===== src/rtl/regfile_writeback_pkg.sv =====
// Shared types and constants for the register-file write-back queue.
// wb_entry_t is the canonical 32-bit entry layout; the top builds an
// XLEN-wide variant with the same field order so the FIFO stays generic.
package wb_pkg;

   localparam int REG_ADDR_W = 5;
   localparam int NUM_REGS   = 32;
   localparam int WB_XLEN    = 32;

   typedef struct packed {
      logic [REG_ADDR_W-1:0] rd;
      logic [WB_XLEN-1:0]    data;
   } wb_entry_t;

   // One-hot decode of a destination register, used to build the scoreboard.
   function automatic logic [NUM_REGS-1:0] rdDecode(input logic [REG_ADDR_W-1:0] rd);
      return NUM_REGS'(1) << rd;
   endfunction

endpackage


===== src/rtl/regfile_writeback_if.sv =====
// Bundle of the producer handshakes, the register-file write port, the
// scoreboard outputs and the forwarding query port of the write-back queue.
// master = producers/decode side, slave = the write-back queue itself.
interface regfile_writeback_if #(
   parameter int DEPTH = 4,
   parameter int XLEN  = 32
);
   import wb_pkg::*;

   localparam int CNT_W = $clog2(DEPTH + 1);

   logic                  mem_valid;
   logic                  mem_ready;
   logic [REG_ADDR_W-1:0] mem_rd;
   logic [XLEN-1:0]       mem_data;

   logic                  alu_valid;
   logic                  alu_ready;
   logic [REG_ADDR_W-1:0] alu_rd;
   logic [XLEN-1:0]       alu_data;

   logic                  rf_we;
   logic [REG_ADDR_W-1:0] rf_rd;
   logic [XLEN-1:0]       rf_wdata;

   logic [NUM_REGS-1:0]   pending;
   logic [CNT_W-1:0]      count;

   logic [REG_ADDR_W-1:0] q_rs1;
   logic [REG_ADDR_W-1:0] q_rs2;
   logic                  fwd1_hit;
   logic                  fwd2_hit;
   logic [XLEN-1:0]       fwd1_data;
   logic [XLEN-1:0]       fwd2_data;

   modport master (
      output mem_valid, mem_rd, mem_data,
      output alu_valid, alu_rd, alu_data,
      output q_rs1, q_rs2,
      input  mem_ready, alu_ready,
      input  rf_we, rf_rd, rf_wdata,
      input  pending, count,
      input  fwd1_hit, fwd2_hit, fwd1_data, fwd2_data
   );

   modport slave (
      input  mem_valid, mem_rd, mem_data,
      input  alu_valid, alu_rd, alu_data,
      input  q_rs1, q_rs2,
      output mem_ready, alu_ready,
      output rf_we, rf_rd, rf_wdata,
      output pending, count,
      output fwd1_hit, fwd2_hit, fwd1_data, fwd2_data
   );

endinterface


===== src/rtl/regfile_writeback_fifo.sv =====
// wb_fifo: dual-push / single-pop circular buffer. Push slot 0 is always
// older than push slot 1. The whole entry array and its valid mask are
// exported so the owner can build a scoreboard and forwarding network.
// The caller guarantees it never pushes more than the free space and never
// pops when empty.
module wb_fifo
   import wb_pkg::*;
#(
   parameter int  DEPTH   = 4,
   parameter type entry_t = wb_entry_t,
   localparam int PTR_W   = $clog2(DEPTH),
   localparam int CNT_W   = $clog2(DEPTH + 1)
) (
   input  logic             clk,
   input  logic             rst_n,
   input  logic             i_push0,
   input  entry_t           i_data0,
   input  logic             i_push1,
   input  entry_t           i_data1,
   input  logic             i_pop,
   output entry_t           o_entries [DEPTH],
   output logic [DEPTH-1:0] o_valid,
   output logic [PTR_W-1:0] o_rdPtr,
   output logic [CNT_W-1:0] o_count
);

   entry_t           r_entries [DEPTH];
   logic [DEPTH-1:0] r_valid;
   logic [PTR_W-1:0] r_wrPtr;
   logic [PTR_W-1:0] r_rdPtr;
   logic [CNT_W-1:0] r_count;

   logic [1:0]       w_nPush;
   logic [PTR_W-1:0] w_slot1;

   // Slot 1 lands right behind slot 0 when both push, otherwise at the write pointer.
   always_comb begin
      w_nPush = {1'b0, i_push0} + {1'b0, i_push1};
      w_slot1 = r_wrPtr + PTR_W'(i_push0);
   end

   // Pointer, occupancy and valid-mask bookkeeping; reset discards every entry at once.
   always_ff @(posedge clk or negedge rst_n) begin
      if (!rst_n) begin
         r_wrPtr <= '0;
         r_rdPtr <= '0;
         r_count <= '0;
         r_valid <= '0;
      end else begin
         if (i_pop) begin
            r_valid[r_rdPtr] <= 1'b0;
            r_rdPtr          <= r_rdPtr + PTR_W'(1);
         end
         if (i_push0) begin
            r_valid[r_wrPtr] <= 1'b1;
         end
         if (i_push1) begin
            r_valid[w_slot1] <= 1'b1;
         end
         r_wrPtr <= r_wrPtr + PTR_W'(w_nPush);
         r_count <= r_count + CNT_W'(w_nPush) - CNT_W'(i_pop);
      end
   end

   // Payload storage needs no reset: nothing reads an entry whose valid bit is clear.
   always_ff @(posedge clk) begin
      if (i_push0) begin
         r_entries[r_wrPtr] <= i_data0;
      end
      if (i_push1) begin
         r_entries[w_slot1] <= i_data1;
      end
   end

   assign o_entries = r_entries;
   assign o_valid   = r_valid;
   assign o_rdPtr   = r_rdPtr;
   assign o_count   = r_count;

endmodule


===== src/rtl/regfile_writeback.sv =====
// regfile_writeback: in-order write-back queue in front of the single
// register-file write port. Accepts mem and ALU results (mem is older when
// both arrive together), drops rd=0 results after the handshake, drains one
// entry per cycle and exports a pending-write scoreboard.
// Optional feature: define REGFILE_WB_BYPASS_EN to generate the forwarding
// match logic; without it the fwd* outputs are tied to zero.
module regfile_writeback
   import wb_pkg::*;
#(
   parameter int DEPTH = 4,
   parameter int XLEN  = 32
) (
   input  logic               clk,
   input  logic               reset,
   regfile_writeback_if.slave bus
);

   localparam int PTR_W = $clog2(DEPTH);
   localparam int CNT_W = $clog2(DEPTH + 1);
   localparam logic [CNT_W-1:0] MEM_LIMIT = CNT_W'(DEPTH - 1);
   localparam logic [CNT_W-1:0] ALU_LIMIT = CNT_W'(DEPTH - 2);

   typedef struct packed {
      logic [REG_ADDR_W-1:0] rd;
      logic [XLEN-1:0]       data;
   } entry_t;

   entry_t              w_entries [DEPTH];
   logic [DEPTH-1:0]    w_valid;
   logic [PTR_W-1:0]    w_rdPtr;
   logic [CNT_W-1:0]    w_count;
   logic                w_memReady;
   logic                w_aluReady;
   logic                w_memPush;
   logic                w_aluPush;
   logic                w_pop;
   entry_t              w_memEntry;
   entry_t              w_aluEntry;
   entry_t              w_head;
   logic [NUM_REGS-1:0] w_pending;
   logic                w_fwd1Hit;
   logic                w_fwd2Hit;
   logic [XLEN-1:0]     w_fwd1Data;
   logic [XLEN-1:0]     w_fwd2Data;

   // Readiness looks only at occupancy (ignoring this cycle's pop); ALU needs room behind a same-cycle mem entry.
   always_comb begin
      w_memReady = reset && (w_count <= MEM_LIMIT);
      w_aluReady = reset && (w_count <= ALU_LIMIT);
      w_memPush  = bus.mem_valid && w_memReady && (bus.mem_rd != '0);
      w_aluPush  = bus.alu_valid && w_aluReady && (bus.alu_rd != '0);
      w_pop      = (w_count != '0);
      w_memEntry = '{rd: bus.mem_rd, data: bus.mem_data};
      w_aluEntry = '{rd: bus.alu_rd, data: bus.alu_data};
   end

   wb_fifo #(
      .DEPTH   (DEPTH),
      .entry_t (entry_t)
   ) u_fifo (
      .clk       (clk),
      .rst_n     (reset),
      .i_push0   (w_memPush),
      .i_data0   (w_memEntry),
      .i_push1   (w_aluPush),
      .i_data1   (w_aluEntry),
      .i_pop     (w_pop),
      .o_entries (w_entries),
      .o_valid   (w_valid),
      .o_rdPtr   (w_rdPtr),
      .o_count   (w_count)
   );

   // The head entry drives the register-file port directly and is popped on the same edge it is written.
   always_comb begin
      w_head       = w_entries[w_rdPtr];
      bus.rf_we    = 1'b0;
      bus.rf_rd    = '0;
      bus.rf_wdata = '0;
      if (w_pop) begin
         bus.rf_we    = 1'b1;
         bus.rf_rd    = w_head.rd;
         bus.rf_wdata = w_head.data;
      end
   end

   // Scoreboard: OR of every live entry's destination; x0 never counts as pending.
   always_comb begin
      w_pending = '0;
      for (int i = 0; i < DEPTH; i++) begin
         if (w_valid[i]) begin
            w_pending = w_pending | rdDecode(w_entries[i].rd);
         end
      end
      w_pending[0] = 1'b0;
   end

`ifdef REGFILE_WB_BYPASS_EN
   // Walk live entries oldest to youngest so the last match seen is the youngest value.
   always_comb begin
      logic [PTR_W-1:0] w_idx;
      w_idx      = '0;
      w_fwd1Hit  = 1'b0;
      w_fwd2Hit  = 1'b0;
      w_fwd1Data = '0;
      w_fwd2Data = '0;
      for (int k = 0; k < DEPTH; k++) begin
         w_idx = w_rdPtr + PTR_W'(k);
         if (w_valid[w_idx] && (bus.q_rs1 != '0) && (w_entries[w_idx].rd == bus.q_rs1)) begin
            w_fwd1Hit  = 1'b1;
            w_fwd1Data = w_entries[w_idx].data;
         end
         if (w_valid[w_idx] && (bus.q_rs2 != '0) && (w_entries[w_idx].rd == bus.q_rs2)) begin
            w_fwd2Hit  = 1'b1;
            w_fwd2Data = w_entries[w_idx].data;
         end
      end
   end
`else
   logic w_unusedQuery;

   assign w_fwd1Hit     = 1'b0;
   assign w_fwd2Hit     = 1'b0;
   assign w_fwd1Data    = '0;
   assign w_fwd2Data    = '0;
   assign w_unusedQuery = ^{bus.q_rs1, bus.q_rs2};
`endif

   assign bus.mem_ready = w_memReady;
   assign bus.alu_ready = w_aluReady;
   assign bus.pending   = w_pending;
   assign bus.count     = w_count;
   assign bus.fwd1_hit  = w_fwd1Hit;
   assign bus.fwd2_hit  = w_fwd2Hit;
   assign bus.fwd1_data = w_fwd1Data;
   assign bus.fwd2_data = w_fwd2Data;

endmodule


===== src/flat_wrapper.sv =====
// flat-port wrapper written by rule: the top's interface ports become plain ports
module regfile_writeback_flat import wb_pkg::*;
#(
   parameter int DEPTH = 4,
   parameter int XLEN  = 32
)
  (clk, reset, bus_mem_valid, bus_mem_rd, bus_mem_data, bus_alu_valid, bus_alu_rd, bus_alu_data, bus_q_rs1, bus_q_rs2, bus_mem_ready, bus_alu_ready, bus_rf_we, bus_rf_rd, bus_rf_wdata, bus_pending, bus_count, bus_fwd1_hit, bus_fwd2_hit, bus_fwd1_data, bus_fwd2_data);
  regfile_writeback_if #(.DEPTH(DEPTH), .XLEN(XLEN)) bus_i ();
  input  logic clk;
  input  logic reset;
  input wire logic [$bits(bus_i.mem_valid)-1:0] bus_mem_valid;
  input wire logic [$bits(bus_i.mem_rd)-1:0] bus_mem_rd;
  input wire logic [$bits(bus_i.mem_data)-1:0] bus_mem_data;
  input wire logic [$bits(bus_i.alu_valid)-1:0] bus_alu_valid;
  input wire logic [$bits(bus_i.alu_rd)-1:0] bus_alu_rd;
  input wire logic [$bits(bus_i.alu_data)-1:0] bus_alu_data;
  input wire logic [$bits(bus_i.q_rs1)-1:0] bus_q_rs1;
  input wire logic [$bits(bus_i.q_rs2)-1:0] bus_q_rs2;
  output wire logic [$bits(bus_i.mem_ready)-1:0] bus_mem_ready;
  output wire logic [$bits(bus_i.alu_ready)-1:0] bus_alu_ready;
  output wire logic [$bits(bus_i.rf_we)-1:0] bus_rf_we;
  output wire logic [$bits(bus_i.rf_rd)-1:0] bus_rf_rd;
  output wire logic [$bits(bus_i.rf_wdata)-1:0] bus_rf_wdata;
  output wire logic [$bits(bus_i.pending)-1:0] bus_pending;
  output wire logic [$bits(bus_i.count)-1:0] bus_count;
  output wire logic [$bits(bus_i.fwd1_hit)-1:0] bus_fwd1_hit;
  output wire logic [$bits(bus_i.fwd2_hit)-1:0] bus_fwd2_hit;
  output wire logic [$bits(bus_i.fwd1_data)-1:0] bus_fwd1_data;
  output wire logic [$bits(bus_i.fwd2_data)-1:0] bus_fwd2_data;
  assign bus_i.mem_valid = bus_mem_valid;
  assign bus_i.mem_rd = bus_mem_rd;
  assign bus_i.mem_data = bus_mem_data;
  assign bus_i.alu_valid = bus_alu_valid;
  assign bus_i.alu_rd = bus_alu_rd;
  assign bus_i.alu_data = bus_alu_data;
  assign bus_i.q_rs1 = bus_q_rs1;
  assign bus_i.q_rs2 = bus_q_rs2;
  assign bus_mem_ready = bus_i.mem_ready;
  assign bus_alu_ready = bus_i.alu_ready;
  assign bus_rf_we = bus_i.rf_we;
  assign bus_rf_rd = bus_i.rf_rd;
  assign bus_rf_wdata = bus_i.rf_wdata;
  assign bus_pending = bus_i.pending;
  assign bus_count = bus_i.count;
  assign bus_fwd1_hit = bus_i.fwd1_hit;
  assign bus_fwd2_hit = bus_i.fwd2_hit;
  assign bus_fwd1_data = bus_i.fwd1_data;
  assign bus_fwd2_data = bus_i.fwd2_data;
  regfile_writeback #(.DEPTH(DEPTH), .XLEN(XLEN)) u_core (.clk(clk), .reset(reset), .bus(bus_i));
endmodule

===== config.mk =====
export PLATFORM = ihp-sg13g2
export DESIGN_NAME = regfile_writeback_flat
export DESIGN_NICKNAME = d
export VERILOG_FILES = /design/src/rtl/regfile_writeback_pkg.sv /design/src/rtl/regfile_writeback_if.sv /design/src/rtl/regfile_writeback_fifo.sv /design/src/rtl/regfile_writeback.sv /design/src/flat_wrapper.sv
export SDC_FILE = /design/constraint.sdc
export NUM_CORES = 1
export LEC_CHECK = 0
export ABC_AREA = 1
export BUFFER_PORTS_ARGS = -buffer_cell sg13g2_buf_1
export CORE_MARGIN = 30
export CORE_UTILIZATION = 30
export CTS_CLUSTER_SIZE = 5
export DETAILED_ROUTE_END_ITERATION = 12
export SLEW_MARGIN = 10
export SYNTH_ARGS = -nofsm -noshare
export SYNTH_HDL_FRONTEND = slang
export SYNTH_SLANG_ARGS = --single-unit
export TNS_END_PERCENT = 1

===== constraint.sdc =====
create_clock -name clk -period 2.95 [get_ports clk]
set_input_delay 0.4425 -clock clk [delete_from_list [all_inputs] [get_ports clk]]
set_output_delay 0.4425 -clock clk [all_outputs]
set_load 0.005 [all_outputs]

==> out/results.ini, run 1 <==
[outcome]
status = finished with violations
violations = fanout limit

[global_routing]
grt_pass1_wl_mm = 71.4
grtUsagemetal2_pct = 16.7
metal4_usage_pct = 0.321
track_usage_pct = 6.91
first_global_vias = 9633
grt_overflow_total = 0
grt.busiest_layer = Metal2
use_metal3_pct = 11.2
grt_start_max_net_pins = 17
antenna_found_initial = 0

[clock_tree]
cts_root_buf = buf_8
clock_latency_ns = 0.37
cts_resized = 0
clockBufferDepth = 3
cts.clk_slew.worst_paths_ns = 0.03
clock-sinks = 159
hold_buffers = 0
cts_tree = built
cts_max_level = 5
postCtsSetupRepairBufs = 0
cts_buffers = 49

[sta]
final_max_slew_viol_count = 0
final.setup.tns_ns = 0
final_hold_viol_count = 0
grt_setup_unrepaired = no
setup_violations = 0
skew_ns = 0.00428
max-slew-margin-rel_pct = 72.5
drv_fanout = 1
period_share_pct = 79.2
fin_crit_ns = 2.34
tightest_slew_ns = 0.691
timing.fmax_mhz = 428

[power_and_ir_drop]
p_int_uw = 6810
total_leakage_power_uw = 2.36
swShare_pct = 29.8
p_seq_share_pct = 48.0
clkPwrFrac_pct = 24.2
power_frac_comb_pct = 27.7
p_per_area_nw_per_um2 = 466
p_sw_uw = 2890
p_total_uw = 9710
peakVddDrop_uv = 7450

[worst_setup_path]
start_kind = register
required_ns = 2.51
r2r_cells = 13
crit_fanout = 8
cp-end-kind = primary output
critPathKind = reg2out
arrival_ns = 1.89

[drt]
vias_per_cell = 5.93
wire_per_inst_um = 30.3
drc = 0
vias = 9571
totalWireLength_mm = 48.9
antenna_left = 0
drt-initial-drc-count = 698
drtPass1Iterations = 4

[final_layout]
areaGrowthSynthToFinish_pct = 20.0
mostFrequentLayoutCell = nand2_1
n_antenna_cell = 0
fillCellCount = 3732
final_nets = 1704
mostFrequentLayoutCells = nand2_1, buf_1, a22oi_1
drive_gt1_share_pct = 5.51

[synthesis]
synth-xor-area-share_pct = 0.334
synth_comb_area_leader = simple AND/OR/NAND/NOR gates
yosysTopAreaCell = dfrbpq_1
synthTopCellsByArea = dfrbpq_1, nand2_1, a22oi_1, nand3_1, buf_1
ys.flop_type = dfrbpq_1
ys_ff_latch = 159
syn_inst = 1246
yosysTopAreaCellShare_pct = 44.9
ys_types = 29
synthMuxAreaShare_pct = 0
mappedNetlistArea_um2 = 17400
yosysSeqAreaShare_pct = 44.9
yosys_warnings = 1
synth_compound_area_share_pct = 14.5
synthSimpleGateAreaFrac_pct = 29.8
syn_avg_cell_area_um2 = 13.9

[worst_hold_path]
hold_path_class = reg2reg
hold_depth = 2

[die]
die_h_um = 301
taps = 0
die_w_um = 301
rows = 63
start_util_pct = 30.4
io_pins = 229
coreArea_um2 = 57200
dieArea_um2 = 90400

[placement]
dpl.hpwl_mm = 39.7
routabilityCongestion = 0.549
portBuffers = 151

[flow_run]
drv_cap = 0

==> power groups by stage <==
| stage | registers, µW | clock network [µW] | logic (µW) |
|---|---|---|---|
| 2_1_floorplan | 4500 | 0 | 1820 |
| 3_3_place_gp | 4660 | 0 | 2650 |
| 3_5_place_dp | 4680 | 0 | 2700 |
| 4_1_cts | 4660 | 2380 | 2720 |
| 5_1_grt | 4740 | 2480 | 3050 |
| 6_report | 4660 | 2350 | 2690 |
==> layout make-up <==
type	instances	area, µm²	area share [%]
Clock inverter	1	5.44	0.0261
Sequential cell	159	7790	37.4
Timing Repair Buffer	268	1970	9.46
Tie cell	215	1560	7.49
Inverter	43	252	1.21
Clock buffer	49	1500	7.22
Multi-Input combinational cell	880	7760	37.2
==> synthesized netlist by cell type (9+ instances only) <==
cell type,count
nand2_1,371
a22oi_1,193
dfrbpq_1,159
nand3_1,123
buf_1,115
nor3_1,42
a21oi_1,41
inv_1,39
buf_2,24
nand4_1,24
nand2_2,20
nor2_1,20
buf_8,12
nand2b_1,12
and2_1,11
buf_4,9
==> metrics by stage <==
step                      utilization [%]  instances  instance area (µm²)  hold WS (ns)  setup WS [ns]
after floorplan                         -       1459                18900         0.271           1.49
after global placement               33.8       1565                19300         0.282          0.688
after detailed placement             33.8       1565                19300         0.284          0.650
after CTS                            36.5       1615                20800         0.290          0.612
after global routing                 36.5       1615                20800         0.291          0.468
final                                36.5       1615                20800         0.290          0.613
==> per-layer routing <==
| metal | part of all wire, % | routed length, µm | vias to the layer above |
|---|---|---|---|
| Metal5 | 0.037 | 18 | - |
| Metal4 | 4.6 | 2270 | 4 |
| Metal3 | 45 | 22100 | 360 |
| Metal2 | 50 | 24500 | 4311 |
| Metal1 | - | - | 4896 |
==> critical path: stages, from the launching register on <==
cell,delay (ns)
dfrbpq_1,0.23
nor3_1,0.56
buf_2,0.33
buf_1,0.23
a21oi_1,0.07
buf_1,0.10
==> cells by family (layout without fill, tap and decap cells) <==
family,Yosys count,after routing
compound gates,239,239
xor+xnor,4,4
buf+inv,205,361
flops,159,159
other cells,2,215
simple gates,637,637
==> flip-flops by register name, indices dropped and copies added, names as in the netlist <==
register and cells:
u_core.u_fifo.o_rdPtr 2, u_core.u_fifo.r_wrPtr 2, u_core.u_fifo.o_valid 4, u_core.u_fifo.o_entries 148, u_core.u_fifo.o_count 3
==> path summary, 6_finish.rpt <==
check / start / end / slack, ns
min in group asynchronous: reset / u_core.u_fifo.o_count[1]$_DFF_PN0_ / 0.35
hold reg to reg: u_core.u_fifo.o_entries[131]$_DFF_P_ / u_core.u_fifo.o_entries[131]$_DFF_P_ / 0.29
setup / recovery: u_core.u_fifo.o_count[2]$_DFF_PN0_ / bus_rf_wdata[12] / 0.61
setup reg to reg: u_core.u_fifo.o_count[2]$_DFF_PN0_ / u_core.u_fifo.o_entries[111]$_DFF_P_ / 1.01
hold / removal: u_core.u_fifo.o_entries[131]$_DFF_P_ / u_core.u_fifo.o_entries[131]$_DFF_P_ / 0.29
max in group asynchronous: reset / u_core.u_fifo.o_rdPtr[0]$_DFFE_PN0P_ / 2.27
(Power assumes the default switching activity.)
==> run 2, diff against run 1 <==
Clock period 2.95 ns to 2.25 ns, I/O delays scaled along.
==> run 2 against run 1 <==
The flow still finishes with violations (fanout limit). Sequential share of layout area decreased by 0.21 points. Critical endpoint is now bus_pending[7]. Highest routed layer unchanged. Final cell count grew 0.80%. Clock skew rose by 0.0068 ns. First-iteration DRC count shrank 3.2%. Count of clock-buffer cells in the layout unchanged. Largest power group unchanged. Largest cell class unchanged.
==> out/results.ini, run 2 (synthesis results as in run 1) <==
[drt]
vias_per_cell = 6.05
drtPass1Iterations = 5
wire_per_inst_um = 30.7
drt-initial-drc-count = 676
drc = 0
vias = 9849
totalWireLength_mm = 50.0
antenna_left = 0

[die]
start_util_pct = 30.4
die_h_um = 301
rows = 63
io_pins = 229
dieArea_um2 = 90400
die_w_um = 301
coreArea_um2 = 57200
taps = 0

[sta]
fin_hold_ws_ns = 0.204
timing.fmax_mhz = 493
final_hold_viol_count = 0
period_share_pct = 90.2
fin_crit_ns = 2.03
max-slew-margin-rel_pct = 72.3
skew_ns = 0.0110
grt_setup_unrepaired = no
drv_fanout = 1
setup_violations = 0
final_max_slew_viol_count = 0
tightest_slew_ns = 0.694
final.setup.tns_ns = 0

[clock_tree]
postCtsSetupRepairBufs = 0
cts_root_buf = buf_8
cts_max_level = 5
cts_buffers = 49
cts_resized = 0
clockBufferDepth = 3
clock-sinks = 159
cts.clk_slew.worst_paths_ns = 0.03
hold_buffers = 0
cts_tree = built
clock_latency_ns = 0.38

[global_routing]
grt_overflow_total = 0
grt_pass1_wl_mm = 73.0
antenna_found_initial = 0
track_usage_pct = 7.11
first_global_vias = 9657
grt_start_max_net_pins = 17

[power_and_ir_drop]
clkPwrFrac_pct = 24.1
swShare_pct = 29.8
p_total_uw = 12800
p_per_area_nw_per_um2 = 610
peakVddDrop_uv = 16800
total_leakage_power_uw = 2.35
p_int_uw = 8960
power_frac_comb_pct = 27.9
p_seq_share_pct = 48.0
p_sw_uw = 3810

[worst_setup_path]
cp_slowest_stage_delay_ns = 0.40
start_kind = register
crit_chain = nor2b_1 > inv_1 > nor2_1 > nand2b_1 > nand4_1 > buf_1
arrival_ns = 1.69
worst_path_max_delay_cell = nor2b_1
crit_start = u_core.u_fifo.o_valid[0]$_DFF_PN0_
cp-end-kind = primary output
rr_startpoint = u_core.u_fifo.o_count[2]$_DFF_PN0_
critPathKind = reg2out
crit_fanout = 8
required_ns = 1.91

[final_layout]
drive_gt1_share_pct = 6.02
final-instance-count-excl-fill = 1628
fillCellCount = 3737
mostFrequentLayoutCells = nand2_1, buf_1, a22oi_1
n_antenna_cell = 0
final_nets = 1717
largest_register_ffs = 148
areaGrowthSynthToFinish_pct = 20.6
mostFrequentLayoutCell = nand2_1

[placement]
portBuffers = 151
dpl.hpwl_mm = 40.3
routabilityCongestion = 0.539
numPlacedInstances = 1578

[worst_hold_path]
hold_path_class = in2reg
hp-start = bus_alu_data[14]

[outcome]
status = finished with violations
violations = fanout limit

[flow_run]
drv_cap = 0

==> run 2: cell count changes in the layout (fill, tap and decap cells not counted), sizes merged <==
cell	change
buf	+13
==> run 2: power by group through the flow <==
stage	clock [µW]	combinational (µW)	sequential [µW]
CTS	3110	3610	6130
detailed placement	0	3590	6150
global placement	0	3510	6120
floorplan	0	2390	5900
finish	3080	3570	6130
global route	3250	4070	6230
==> run 2: worst max-delay path: cells and delay by family, from the launching register on <==
family / cells / cell delay (ns)
buffers and inverters: 2 / 0.22
flip-flops: 1 / 0.20
AND/OR/NAND/NOR: 4 / 0.89
==> run 2: final timing paths <==
kind,endpoint,depth (start not counted),slack [ns]
worst max register to register,u_core.u_fifo.o_entries[136]$_DFF_P_,14,0.53
worst max-delay path,bus_pending[7],6,0.22
max in group asynchronous,u_core.u_fifo.o_valid[1]$_DFF_PN0_,2,1.65
worst min register to register,u_core.u_fifo.o_entries[135]$_DFF_P_,2,0.29
worst min-delay path,u_core.u_fifo.o_entries[51]$_DFF_P_,3,0.20
min in group asynchronous,u_core.u_fifo.o_count[1]$_DFF_PN0_,1,0.24
==> run 2: area by class of cell <==
type / count / area (µm²) / share of cell area, %
inverter: 43 / 252 / 1.20
sequential: 159 / 7790 / 37.2
clock inverter: 1 / 5.44 / 0.0260
clock buffer: 49 / 1500 / 7.18
timing repair buffer: 281 / 2090 / 9.96
tie: 215 / 1560 / 7.44
multi-input combinational: 880 / 7760 / 37.0
==> run 2: per-stage QoR <==
stage          cell area (µm²)  setup WS (ns)  util, %
5_1_grt                  21000         0.0495     36.7
3_5_place_dp             19500          0.290     34.0
2_1_floorplan            18900          0.896        -
6_report                 21000          0.221     36.7
4_1_cts                  21000          0.171     36.7
3_3_place_gp             19500          0.329     34.0
==> run 2: metal layers <==
metal | global-route usage (%) | routed length [µm] | vias up
Metal5 | 0 | 29 | -
Metal4 | 0.198 | 3000 | 2
Metal3 | 11.1 | 21800 | 443
Metal2 | 17.9 | 25200 | 4482
Metal1 | - | - | 4922
==> run 3, diff against run 2 <==
Settings changed: CTS_BUF_LIST set to sg13g2_buf_16, SLEW_MARGIN 10 to not set.
==> run 3 against run 2 <==
The run still ends with fanout limit unresolved. Highest routed layer unchanged. Non-clock buffer count unchanged. Sequential power about the same. Combinational power about the same. Cell area increased by 3.4%. Flip-flop and latch count unchanged. Hold slack improved by 0.086 ns. First-iteration DRC count increased by 15%.
==> out/results.ini, run 3 (synthesis results as in run 1) <==
[outcome]
status = finished with violations
violations = fanout limit

[power_and_ir_drop]
total_leakage_power_uw = 2.33
p_per_area_nw_per_um2 = 646
p_seq_share_pct = 43.8
peakVddDrop_uv = 16600
swShare_pct = 28.5
clkPwrFrac_pct = 30.7
p_int_uw = 10000
p_sw_uw = 3990
power_frac_comb_pct = 25.5

[drt]
vias_per_cell = 6.02
wl_metal4_mm = 2.62
drc = 0
drt-initial-drc-count = 778
wire_per_inst_um = 30.9
routed-wl-metal3_mm = 22.0
vias = 9808
wl_metal2_mm = 25.6
routed.top_layer = Metal5
antenna_left = 0
drtPass1Iterations = 5
totalWireLength_mm = 50.2

[worst_setup_path]
crit_chain = nor2b_1 > buf_2 > buf_2 > a22oi_1 > a21oi_1 > buf_1
worst_path_max_delay_cell = nor2b_1
required_ns = 1.91
arrival_ns = 1.60
cp_slowest_stage_delay_ns = 0.34
cpMostUsedCell = buf_2
start_kind = register
critPathKind = reg2out
crit_fanout = 8
cp-end-kind = primary output

[sta]
final.setup.tns_ns = 0
timing.fmax_mhz = 515
setup_violations = 0
fin_crit_ns = 1.94
final_hold_viol_count = 0
skew_ns = 0.00830
max-slew-margin-rel_pct = 72.0
drv_fanout = 1
grt_setup_unrepaired = no
period_share_pct = 86.3
final_max_slew_viol_count = 0
tightest_slew_ns = 0.702

[clock_tree]
cts_max_level = 5
clock-sinks = 159
cts_tree = built
hold_buffers = 0
cts_buffers = 49
postCtsSetupRepairBufs = 0
cts_root_buf = buf_16
cts.clk_slew.worst_paths_ns = 0.02
clockBufferDepth = 3
clock_latency_ns = 0.29
cts_resized = 0

[global_routing]
grt_start_max_net_pins = 17
first_global_vias = 9652
grt_overflow_total = 0
antenna_found_initial = 0
grt_pass1_wl_mm = 73.1
track_usage_pct = 7.12

[final_layout]
areaGrowthSynthToFinish_pct = 24.8
mostFrequentLayoutCells = nand2_1, buf_1, a22oi_1
drive_gt1_share_pct = 6.02
mostFrequentLayoutCell = nand2_1
final_nets = 1717
largest_register_ffs = 148
n_antenna_cell = 0
stdcell_area_um2 = 21700

[placement]
routabilityCongestion = 0.539
portBuffers = 151
dpl.hpwl_mm = 40.3
post_dp_cell_area_um2 = 19500

[die]
dieArea_um2 = 90400
die_h_um = 301
coreArea_um2 = 57200
taps = 0
rows = 63
die_w_um = 301
io_pins = 229
start_util_pct = 30.4

[flow_run]
drv_cap = 0

[worst_hold_path]
hold_path_class = in2reg

-- run 3: changes by cell type in the layout (fill, tap and decap cells not counted) --
cell,delta
buf_16,+33
buf_8,-33
-- run 3: area by class of cell --
cell class | instances | area (µm²)
clock buffers | 49 | 2220
clock inverters | 1 | 5.44
fillers | 3673 | 35500
inverters | 43 | 252
multi-input cells | 880 | 7760
flip-flops and latches | 159 | 7790
tie cells | 215 | 1560
repair buffers | 281 | 2090
-- run 3: routing by layer --
layer   global-route usage [%]  up-vias
Metal5                       0        -
Metal2                    17.9     4467
Metal4                   0.113        2
Metal3                    11.1      414
Metal1                       -     4925
-- run 3: worst max-delay path: cells and delay by family (launching register included) --
family	cells	cell delay [ns]
buf+inv	3	0.50
simple gates	1	0.34
compound gates	2	0.25
flops	1	0.22
-- run 3: worst paths after layout --
path,from,cells after the start,end,slack [ns]
worst min-delay path,bus_mem_data[3],3,u_core.u_fifo.o_entries[40]$_DFF_P_,0.29
min in group asynchronous,reset,1,u_core.u_fifo.o_count[1]$_DFF_PN0_,0.32
max in group asynchronous,reset,2,u_core.u_fifo.o_valid[0]$_DFF_PN0_,1.56
worst max register to register,u_core.u_fifo.o_count[2]$_DFF_PN0_,14,u_core.u_fifo.o_entries[136]$_DFF_P_,0.51
worst max-delay path,u_core.u_fifo.o_rdPtr[1]$_DFFE_PN0P_,6,bus_rf_wdata[19],0.31
worst min register to register,u_core.u_fifo.o_entries[124]$_DFF_P_,2,u_core.u_fifo.o_entries[124]$_DFF_P_,0.29
-- run 3: power groups by stage --
stage	combinational [µW]	sequential, µW	clock [µW]
floorplan	2390	5900	0
global placement	3510	6120	0
detailed placement	3590	6150	0
CTS	3610	6130	4330
global route	4070	6230	4460
finish	3570	6130	4300
-- run 3: through the flow --
stage | setup slack [ns] | utilization, % | total power (µW) | hold slack (ns) | std cells
after detailed placement | 0.290 | 34.0 | 9750 | 0.284 | 1578
final | 0.309 | 37.9 | 14000 | 0.290 | 1628
after CTS | 0.248 | 37.9 | 14100 | 0.260 | 1628
after global routing | 0.107 | 37.9 | 14800 | 0.269 | 1628
after global placement | 0.329 | 34.0 | 9630 | 0.281 | 1578
after floorplan | 0.896 | - | 8290 | 0.271 | 1459
